`config.mk`:
```
export PLATFORM = ihp-sg13g2
export DESIGN_NAME = gate_sweep_sequencer
export DESIGN_NICKNAME = d
export VERILOG_FILES = /design/src/rtl/gate_sweep_sequencer.sv
export SDC_FILE = /design/constraint.sdc
export NUM_CORES = 1
export LEC_CHECK = 0
export ABC_CLOCK_PERIOD_IN_PS = 1600
export BUFFER_PORTS_ARGS = -buffer_cell sg13g2_buf_2
export CORE_MARGIN = 25
export CORE_UTILIZATION = 55
export DETAILED_ROUTE_END_ITERATION = 10
export MAX_ROUTING_LAYER = Metal4
export PLACE_DENSITY = 0.78
export SLEW_MARGIN = 5
export SYNTH_ARGS = -nofsm -noshare
export SYNTH_HDL_FRONTEND = slang
export SYNTH_SLANG_ARGS = --single-unit
```
`constraint.sdc`:
```
create_clock -name clk -period 1.6 [get_ports clk]
set_input_delay 0.24 -clock clk [delete_from_list [all_inputs] [get_ports clk]]
set_output_delay 0.24 -clock clk [all_outputs]
set_load 0.01 [all_outputs]
```
`src/rtl/gate_sweep_sequencer.sv`:
```
// Gate datapath self-test sequencer: walks every enabled gate code
// through all four {b,a} vectors, captures y and checks it against
// a golden truth table.
//
// Ports:
//   clk, rst           system clock, synchronous active-high reset
//   start, abort       sweep request / cancel
//   gate_mask[6:0]     enable per gate code (code 7 never swept)
//   dut_a/b, dut_sel   drive to gate datapath; dut_y back from it
//   busy, done, pass   sweep status (done is a 1-cycle pulse)
//   err_cnt, fail_*    mismatch count and first-mismatch location
//   tbl[27:0]          captured truth table, bit 4*code+{b,a}
module gate_sweep_sequencer #(
    parameter int unsigned STEP_DIV = 4,
    parameter int unsigned SETTLE   = 1
) (
    input  logic        clk,
    input  logic        rst,
    input  logic        start,
    input  logic        abort,
    input  logic [6:0]  gate_mask,
    output logic        dut_a,
    output logic        dut_b,
    output logic [2:0]  dut_sel,
    input  logic        dut_y,
    output logic        busy,
    output logic        done,
    output logic        pass,
    output logic [4:0]  err_cnt,
    output logic        fail_vld,
    output logic [2:0]  fail_sel,
    output logic [1:0]  fail_ab,
    output logic [27:0] tbl
);

    localparam logic [7:0] T_LAST = 8'(STEP_DIV - 1);
    localparam logic [7:0] T_SMPL = 8'(SETTLE);

    typedef enum logic [1:0] {
        IDLE = 2'd0,
        RUN  = 2'd1,
        FIN  = 2'd2
    } state_t;

    state_t      state_q, state_d;
    logic [7:0]  timer_q, timer_d;
    logic [1:0]  ab_q, ab_d;
    logic [2:0]  sel_q, sel_d;
    logic        busy_d, done_d, pass_d;
    logic [4:0]  err_d;
    logic        fvld_d;
    logic [2:0]  fsel_d;
    logic [1:0]  fab_d;
    logic [27:0] tbl_d;

    logic [2:0]  first_code, next_code;
    logic        has_next;
    logic        go;
    logic        sample, vec_end, last_vec;

    // Expected y for a gate code, as a nibble indexed by {b,a}.
    function automatic logic golden(input logic [2:0] s,
                                    input logic [1:0] ab);
        logic [3:0] nib;
        case (s)
            3'd0:    nib = 4'h8;
            3'd1:    nib = 4'hE;
            3'd2:    nib = 4'h5;
            3'd3:    nib = 4'h7;
            3'd4:    nib = 4'h1;
            3'd5:    nib = 4'h6;
            3'd6:    nib = 4'h9;
            default: nib = 4'h0;
        endcase
        return nib[ab];
    endfunction

    // Lowest enabled code overall, and lowest enabled code above the
    // one being swept (scanned downward so the lowest match wins).
    always_comb begin
        first_code = 3'd0;
        next_code  = 3'd0;
        has_next   = 1'b0;
        for (int i = 6; i >= 0; i--) begin
            if (gate_mask[i]) begin
                first_code = 3'(i);
            end
            if (gate_mask[i] && (i > int'(sel_q))) begin
                next_code = 3'(i);
                has_next  = 1'b1;
            end
        end
    end

    assign go       = start && !abort;
    assign sample   = (state_q == RUN) && (timer_q == T_SMPL);
    assign vec_end  = (state_q == RUN) && (timer_q == T_LAST);
    assign last_vec = vec_end && (ab_q == 2'd3) && !has_next;

    // State register plus the registered outputs.
    always_ff @(posedge clk) begin
        if (rst) begin
            state_q  <= IDLE;
            timer_q  <= '0;
            ab_q     <= '0;
            sel_q    <= '0;
            busy     <= 1'b0;
            done     <= 1'b0;
            pass     <= 1'b0;
            err_cnt  <= '0;
            fail_vld <= 1'b0;
            fail_sel <= '0;
            fail_ab  <= '0;
            tbl      <= '0;
        end else begin
            state_q  <= state_d;
            timer_q  <= timer_d;
            ab_q     <= ab_d;
            sel_q    <= sel_d;
            busy     <= busy_d;
            done     <= done_d;
            pass     <= pass_d;
            err_cnt  <= err_d;
            fail_vld <= fvld_d;
            fail_sel <= fsel_d;
            fail_ab  <= fab_d;
            tbl      <= tbl_d;
        end
    end

    // Next-state logic.
    always_comb begin
        state_d = state_q;
        unique case (state_q)
            IDLE: begin
                if (go) begin
                    state_d = (gate_mask != 7'd0) ? RUN : FIN;
                end
            end
            RUN: begin
                if (abort) begin
                    state_d = IDLE;
                end else if (last_vec) begin
                    state_d = FIN;
                end
            end
            FIN:     state_d = IDLE;
            default: state_d = IDLE;
        endcase
    end

    // Next values of the registered outputs and sweep counters.
    always_comb begin
        timer_d = timer_q;
        ab_d    = ab_q;
        sel_d   = sel_q;
        busy_d  = busy;
        done_d  = 1'b0;
        pass_d  = pass;
        err_d   = err_cnt;
        fvld_d  = fail_vld;
        fsel_d  = fail_sel;
        fab_d   = fail_ab;
        tbl_d   = tbl;
        unique case (state_q)
            IDLE: begin
                if (go) begin
                    err_d   = '0;
                    fvld_d  = 1'b0;
                    fsel_d  = '0;
                    fab_d   = '0;
                    tbl_d   = '0;
                    timer_d = '0;
                    ab_d    = '0;
                    if (gate_mask != 7'd0) begin
                        pass_d = 1'b0;
                        busy_d = 1'b1;
                        sel_d  = first_code;
                    end else begin
                        pass_d = 1'b1;
                        done_d = 1'b1;
                    end
                end
            end
            RUN: begin
                if (abort) begin
                    // Partial results stay visible; only pass is forced.
                    busy_d  = 1'b0;
                    pass_d  = 1'b0;
                    timer_d = '0;
                    ab_d    = '0;
                    sel_d   = '0;
                end else begin
                    if (sample) begin
                        tbl_d[{sel_q, ab_q}] = dut_y;
                        if (dut_y != golden(sel_q, ab_q)) begin
                            err_d = err_cnt + 5'd1;
                            if (!fail_vld) begin
                                fvld_d = 1'b1;
                                fsel_d = sel_q;
                                fab_d  = ab_q;
                            end
                        end
                    end
                    if (vec_end) begin
                        timer_d = '0;
                        if (ab_q != 2'd3) begin
                            ab_d = ab_q + 2'd1;
                        end else if (has_next) begin
                            ab_d  = '0;
                            sel_d = next_code;
                        end else begin
                            // err_d covers a sample on this same edge.
                            ab_d   = '0;
                            sel_d  = '0;
                            busy_d = 1'b0;
                            done_d = 1'b1;
                            pass_d = (err_d == 5'd0);
                        end
                    end else begin
                        timer_d = timer_q + 8'd1;
                    end
                end
            end
            FIN: begin
                done_d = 1'b0;
            end
            default: begin
                busy_d = 1'b0;
            end
        endcase
    end

    assign dut_a   = ab_q[0];
    assign dut_b   = ab_q[1];
    assign dut_sel = sel_q;

endmodule

```
==> results of run 1 <==
final cells by class:
| type | instances | area [um^2] | share of cell area (%) |
|---|---|---|---|
| inverter | 12 | 67.1 | 0.859 |
| clock inverter | 7 | 38.1 | 0.487 |
| timing repair buffer | 113 | 974 | 12.5 |
| sequential | 57 | 2790 | 35.7 |
| tie | 57 | 414 | 5.29 |
| multi-input combinational | 337 | 3140 | 40.1 |
| clock buffer | 17 | 392 | 5.01 |
logic make-up after synthesis:
logic type / Yosys count / share of synthesized area, %
simple gates: 194 / 27.0
compound gates: 135 / 21.4
flops: 57 / 45.0
buf+inv: 38 / 4.53
xor+xnor: 7 / 1.64
mux: 1 / 0.292
other cells: 1 / 0.117
state kept, by name, indices dropped and copies added (netlist names):
signal / flops
ab_q: 2
busy: 1
done: 1
dut_sel: 3
err_cnt: 5
fail_ab: 2
fail_sel: 3
fail_vld: 1
pass: 1
state_q: 2
tbl: 28
timer_q: 8
through the flow:
| step | power [mW] | worst slack [ns] | utilization, % | instance area [um^2] |
|---|---|---|---|---|
| after floorplan | 2.16 | 0.238 | - | 6620 |
| after global placement | 2.24 | 0.0841 | 67.7 | 7290 |
| after detailed placement | 2.25 | 0.0211 | 67.7 | 7290 |
| after CTS | 3.46 | 0.00408 | 71.6 | 7720 |
| after global routing | 3.58 | -0.0111 | 72.5 | 7820 |
| final | 3.46 | 0.0811 | 72.5 | 7820 |
synthesized netlist by cell type (all sizes together) (7+ instances only):
cell type	number
nand2	55
a22oi	22
inv	12
buf	25
a221oi	7
nor3	23
nand4	7
nor2b	16
nand3	10
nor2	46
o21ai	49
a21oi	52
nand2b	14
and2	10
dfrbpq	57
worst paths after layout:
path	from	endpoint	depth (start not counted)
worst max register to register	timer_q[2]$_SDFFE_PP0P_	tbl[20]$_SDFFE_PP0P_	9
worst max-delay path	timer_q[2]$_SDFFE_PP0P_	tbl[20]$_SDFFE_PP0P_	9
worst min-delay path	rst	fail_ab[0]$_SDFFE_PP0P_	4
worst min register to register	pass$_SDFFE_PP0P_	pass$_SDFFE_PP0P_	2
critical path, cell delays in order (launching register included):
cell and delay [ns]:
dfrbpq_1 0.21, or4_1 0.23, nor3_2 0.16, buf_1 0.12, nand2_1 0.08, a21oi_1 0.24, buf_8 0.15, nand2_1 0.06
a22oi_1 0.10, nor2_1 0.05
metal layers:
layer	vias up	part of all wire, %	wire length, um	GRT usage [%]
Metal4	0	6.4	918	0.0943
Metal3	164	41	5840	11.8
Metal5	-	0	0	-
Metal1	1838	-	-	-
Metal2	1644	53	7610	22.6
power breakdown:
group | switching (mW) | total, mW | internal [mW]
clock network | 0.441 | 1.21 | 0.765
logic | 0.195 | 0.293 | 0.0978
registers | 0.0105 | 1.96 | 1.95
total | 0.646 | 3.46 | 2.81
repair_timing:
| item | 4_1_cts | 5_1_grt |
|---|---|---|
| resized for setup | 0 | 5 |
| hold buffers | 0 | 0 |
| setup buffers | 0 | 8 |
| pin swaps | 1 | 7 |
| endpoints found under the setup margin | 1 | 39 |
==> reports/results.tsv, run 1 <==
metric	value	unit
GPL Wtd Cong	0.615	
Ys Warns	1	
DR DRC count	0	
final slew viol count	0	
proportion of layout cells with a drive suffix above 1	16.8	%
Layout area overhead	25.8	%
Leak	224	nW
Crit. End Element	register	
Clk pin slew, worst setup/hold paths	0.03	ns
Die X	156	um
worst min path class	in2reg	
Post-Route WL	14400	um
most common cell after layout, fill and taps aside	buf_2	
drt pass-1 iters	5	
register area share after synthesis	45.0	%
DP Cell Count	568	
IO Count	59	
Vias/cell	6.08	
Final ANT Viol Nets	0	
vias in the first global route	3564	
post-synthesis cell area	6210	um^2
critical path type	reg2reg	
Clock Latency Late Sink	0.33	ns
Starting DRT DRC Count	350	
Max VDD drop	4.76	mV
max-fanout violation count	1	
hold slack	0.163	ns
gr ovfl total	0	
mean post-synth cell area	14.3	um^2
Synth area leader	dfrbpq_1	
area fraction of the dominant cell type after synthesis	45.0	%
Clock Skew	0.00394	ns
Setup TNS	0	ns
Power Density	442	nW/um^2
most frequent cells in the layout	63 x buf_2, 57 x tiehi, 56 x dfrbpq_1, 53 x nand2_1, 50 x a21oi_1	
final cell count without fillers	600	
CTS sink cnt	57	
Slew @ Worst Pin	0.389	ns
fmax	0.658	GHz
WL per Instance	24.0	um
CTS Buf Count	17	
Initial Util	57.6	%
Area contributors post-synth	dfrbpq_1 45%, a21oi_1 7.3%, o21ai_1 7.2%	
max_cap viols	0	
Tapcell Cnt	0	
clock tree buffer depth	2	
Netlist cell types	35	
Critical Path AT	1.73	ns
Post-Synthesis Cells	433	
reg2reg setup slack	0.08	ns
Hold Vio Cnt, Final	0	
clock tree from TritonCTS	built	
first-pass GRT wire length	23000	um
clock root buffer	buf_4	
# port buffers	58	
violated checks	max-fanout violations	
Max FO, Critical Path	8	
initial antenna violation count	0	
Detail Placement HPWL	11100	um
Fillers	539	
synthesized flop and latch total	57	
Die Ht	156	um
H-tree levels	4	
slew margin rel.	84.5	%
critical path launch point type	register	
Vias	3646	
Req. time, crit path	1.81	ns
full die area	24400	um^2
min Tclk post-route	1.52	ns
CORE AREA	10800	um^2
period utilisation layout	94.9	%
Final Net Count	607	
Synth Flop Type	dfrbpq_1	
setup violators final	0	
num rows	27	
total track usage	11.5	%
outcome	finished, violations left	
# diodes	0	
pin count of the biggest net entering global routing	17	
Note: power is estimated with default switching activity, not from simulation.
==> run 2: changes to the inputs <==
--- a/config.mk
+++ b/config.mk
@@ -9,9 +9,11 @@
 export BUFFER_PORTS_ARGS = -buffer_cell sg13g2_buf_2
 export CORE_MARGIN = 25
 export CORE_UTILIZATION = 55
+export CTS_BUF_LIST = sg13g2_buf_8
 export DETAILED_ROUTE_END_ITERATION = 10
 export MAX_ROUTING_LAYER = Metal4
 export PLACE_DENSITY = 0.78
+export SKIP_LAST_GASP = 1
 export SLEW_MARGIN = 5
 export SYNTH_ARGS = -nofsm -noshare
 export SYNTH_HDL_FRONTEND = slang
==> constraint.sdc (replaced) <==
create_clock -name clk -period 1.6 [get_ports clk]
set_input_delay 0.24 -clock clk [delete_from_list [all_inputs] [get_ports clk]]
set_output_delay 0.24 -clock clk [all_outputs]
set_load 0.1 [all_outputs]
==> run 2 against run 1 <==
Net effect:
- the flow still finishes with violations (max-fanout violations)
- clock power about the same
- combinational power increased by 11%
- setup slack improved by 0.0075 ns
- sequential power hardly changed
- final area about the same
- core utilization increased by 0.067 points
- via count decreased by 0.33%
- sequential share of layout area is essentially flat
- first-iteration DRC count down 6.0%
- routed wire length is 2.9% lower
- critical path depth did not move
- largest cell class unchanged
==> reports/results.tsv, run 2 (synthesis results as in run 1) <==
metric	value	unit	change
min Tclk post-route	1.51	ns	-0.00747 ns
DP Cell Count	568		unchanged
Req. time, crit path	1.70	ns	-0.11 ns
period utilisation layout	94.5	%	-0.47 points
final slew viol count	0		unchanged
critical path type	reg2reg		
Final ANT Viol Nets	0		unchanged
# port buffers	58		unchanged
design area	7820	um^2	about the same
most frequent cells in the layout	62 x buf_2, 57 x tiehi, 53 x nand2_1, 53 x dfrbpq_1		
Min-Delay Startpoint	rst		
gr ovfl total	0		unchanged
CTS Buf Count	17		unchanged
total track usage	11.2	%	-0.31 points
# diodes	0		unchanged
RR Startpoint	ab_q[1]$_SDFFE_PP0P_		
pin count of the biggest net entering global routing	17		unchanged
initial antenna violation count	0		unchanged
GPL Wtd Cong	0.623		+1.4%
vias in the first global route	3528		-1.0%
clock root buffer	buf_8		
proportion of layout cells with a drive suffix above 1	17.0	%	+0.17 points
Critical Path Source	ab_q[1]$_SDFFE_PP0P_		
violated checks	max-fanout violations		
setup violators final	0		unchanged
final cell count without fillers	600		unchanged
Layout area overhead	25.9	%	about the same
Starting DRT DRC Count	329		-6.0%
most common cell after layout, fill and taps aside	buf_2		
Power Density	447	nW/um^2	+1.1%
fmax	0.662	GHz	+0.49%
drt pass-1 iters	4		-1
WL per Instance	23.3	um	-2.9%
largest register by flop count	tbl		
setup ws final	0.0886	ns	+0.00747 ns
IO Count	59		unchanged
Post-Route WL	14000	um	-2.9%
Clk pin slew, worst setup/hold paths	0.03	ns	about the same
outcome	finished, violations left		
Final Net Count	607		unchanged
Post-Place Cell Area	7280	um^2	-0.15%
Placement Setup Slack	0.0492	ns	+0.0280 ns
Initial Util	57.6	%	unchanged
num rows	27		unchanged
critical path launch point type	register		
biggest regs	tbl: 28 flops, timer_q: 8 flops, err_cnt: 5 flops		
Clock Skew	0.00452	ns	+0.000586 ns
full die area	24400	um^2	unchanged
slew margin rel.	84.0	%	-0.49 points
Leak	222	nW	-0.53%
max_cap viols	0		unchanged
RSZ-0062 raised after global routing	false		
Die X	156	um	unchanged
Max VDD drop	6.53	mV	+37%
max-fanout violation count	1		unchanged
Vias/cell	6.06		-0.33%
Die Ht	156	um	unchanged
Clock Latency Late Sink	0.22	ns	-0.11 ns
hold slack	0.171	ns	+0.00814 ns
Tapcell Cnt	0		unchanged
Critical Path AT	1.61	ns	-0.12 ns
Hold Vio Cnt, Final	0		unchanged
CORE AREA	10800	um^2	unchanged
H-tree levels	4		unchanged
first-pass GRT wire length	22400	um	-2.6%
Slew @ Worst Pin	0.401	ns	+0.0122 ns
clock tree from TritonCTS	built		
worst min path class	in2reg		
DR DRC count	0		unchanged
max reg flops	28		unchanged
Setup TNS	0	ns	unchanged
Crit. End Element	register		
Vias	3634		-0.33%
Post-CTS Hold Buffers	0		unchanged
CTS sink cnt	57		unchanged
Max FO, Critical Path	8		unchanged
clock tree buffer depth	2		unchanged
Detail Placement HPWL	10900	um	-2.3%
[run 2: cell count changes in the layout (fill, tap and decap cells not counted)]
| cell | previous run | this run |
|---|---|---|
| a21oi_1 | 50 | 49 |
| a21oi_2 | 2 | 3 |
| buf_1 | 47 | 49 |
| buf_2 | 63 | 62 |
| buf_4 | 2 | 0 |
| buf_8 | 18 | 19 |
| dfrbpq_1 | 56 | 53 |
| dfrbpq_2 | 1 | 4 |
| nor2b_1 | 15 | 16 |
| nor2b_2 | 1 | 0 |
[run 2: per-layer routing]
layer | wire [um] | track usage, % | vias to the layer above
Metal5 | 0 | - | -
Metal4 | 693 | 0.0943 | 0
Metal3 | 5750 | 11.9 | 136
Metal2 | 7520 | 21.5 | 1659
Metal1 | - | - | 1839
[run 2: repair_timing]
| item | CTS | global route |
|---|---|---|
| setup buffers | 0 | 8 |
| setup endpoints to repair | 0 | 32 |
| resized for setup | 0 | 3 |
| hold endpoints to repair | 0 | 0 |
[run 2: layout make-up]
type	instances	area, um^2
multi-input combinational	337	3140
clock buffer	17	401
sequential	57	2800
clock inverter	7	38.1
fill	539	2950
inverter	12	67.1
tie	57	414
timing repair buffer	113	965
[run 2: report_power, final]
part | switching [mW] | internal (mW) | total, mW
sequential | 0.0119 | 1.95 | 1.96
clock | 0.427 | 0.783 | 1.21
combinational | 0.230 | 0.0956 | 0.325
total | 0.669 | 2.83 | 3.50
[run 2: worst paths after layout]
path,to,slack [ns],depth (start not counted)
worst max-delay path,pass$_SDFFE_PP0P_,0.09,9
worst min-delay path,err_cnt[0]$_SDFFE_PP0P_,0.17,2
worst max register to register,pass$_SDFFE_PP0P_,0.09,9
worst min register to register,pass$_SDFFE_PP0P_,0.30,2
[run 2: critical path, cell delays in order (launching register included)]
cell and delay [ns]:
dfrbpq_2 0.22, or2_1 0.18, a21oi_2 0.08, a221oi_1 0.19
xnor2_1 0.15, buf_2 0.12, buf_1 0.08, nand3_1 0.12
a221oi_1 0.19, nor4_1 0.07
[run 2: stage by stage]
step                total power, mW  utilization [%]
finish                         3.50             72.6
global route                   3.62             72.6
CTS                            3.50             71.6
detailed placement             2.29             67.6
global placement               2.28             67.6
floorplan                      2.20                -
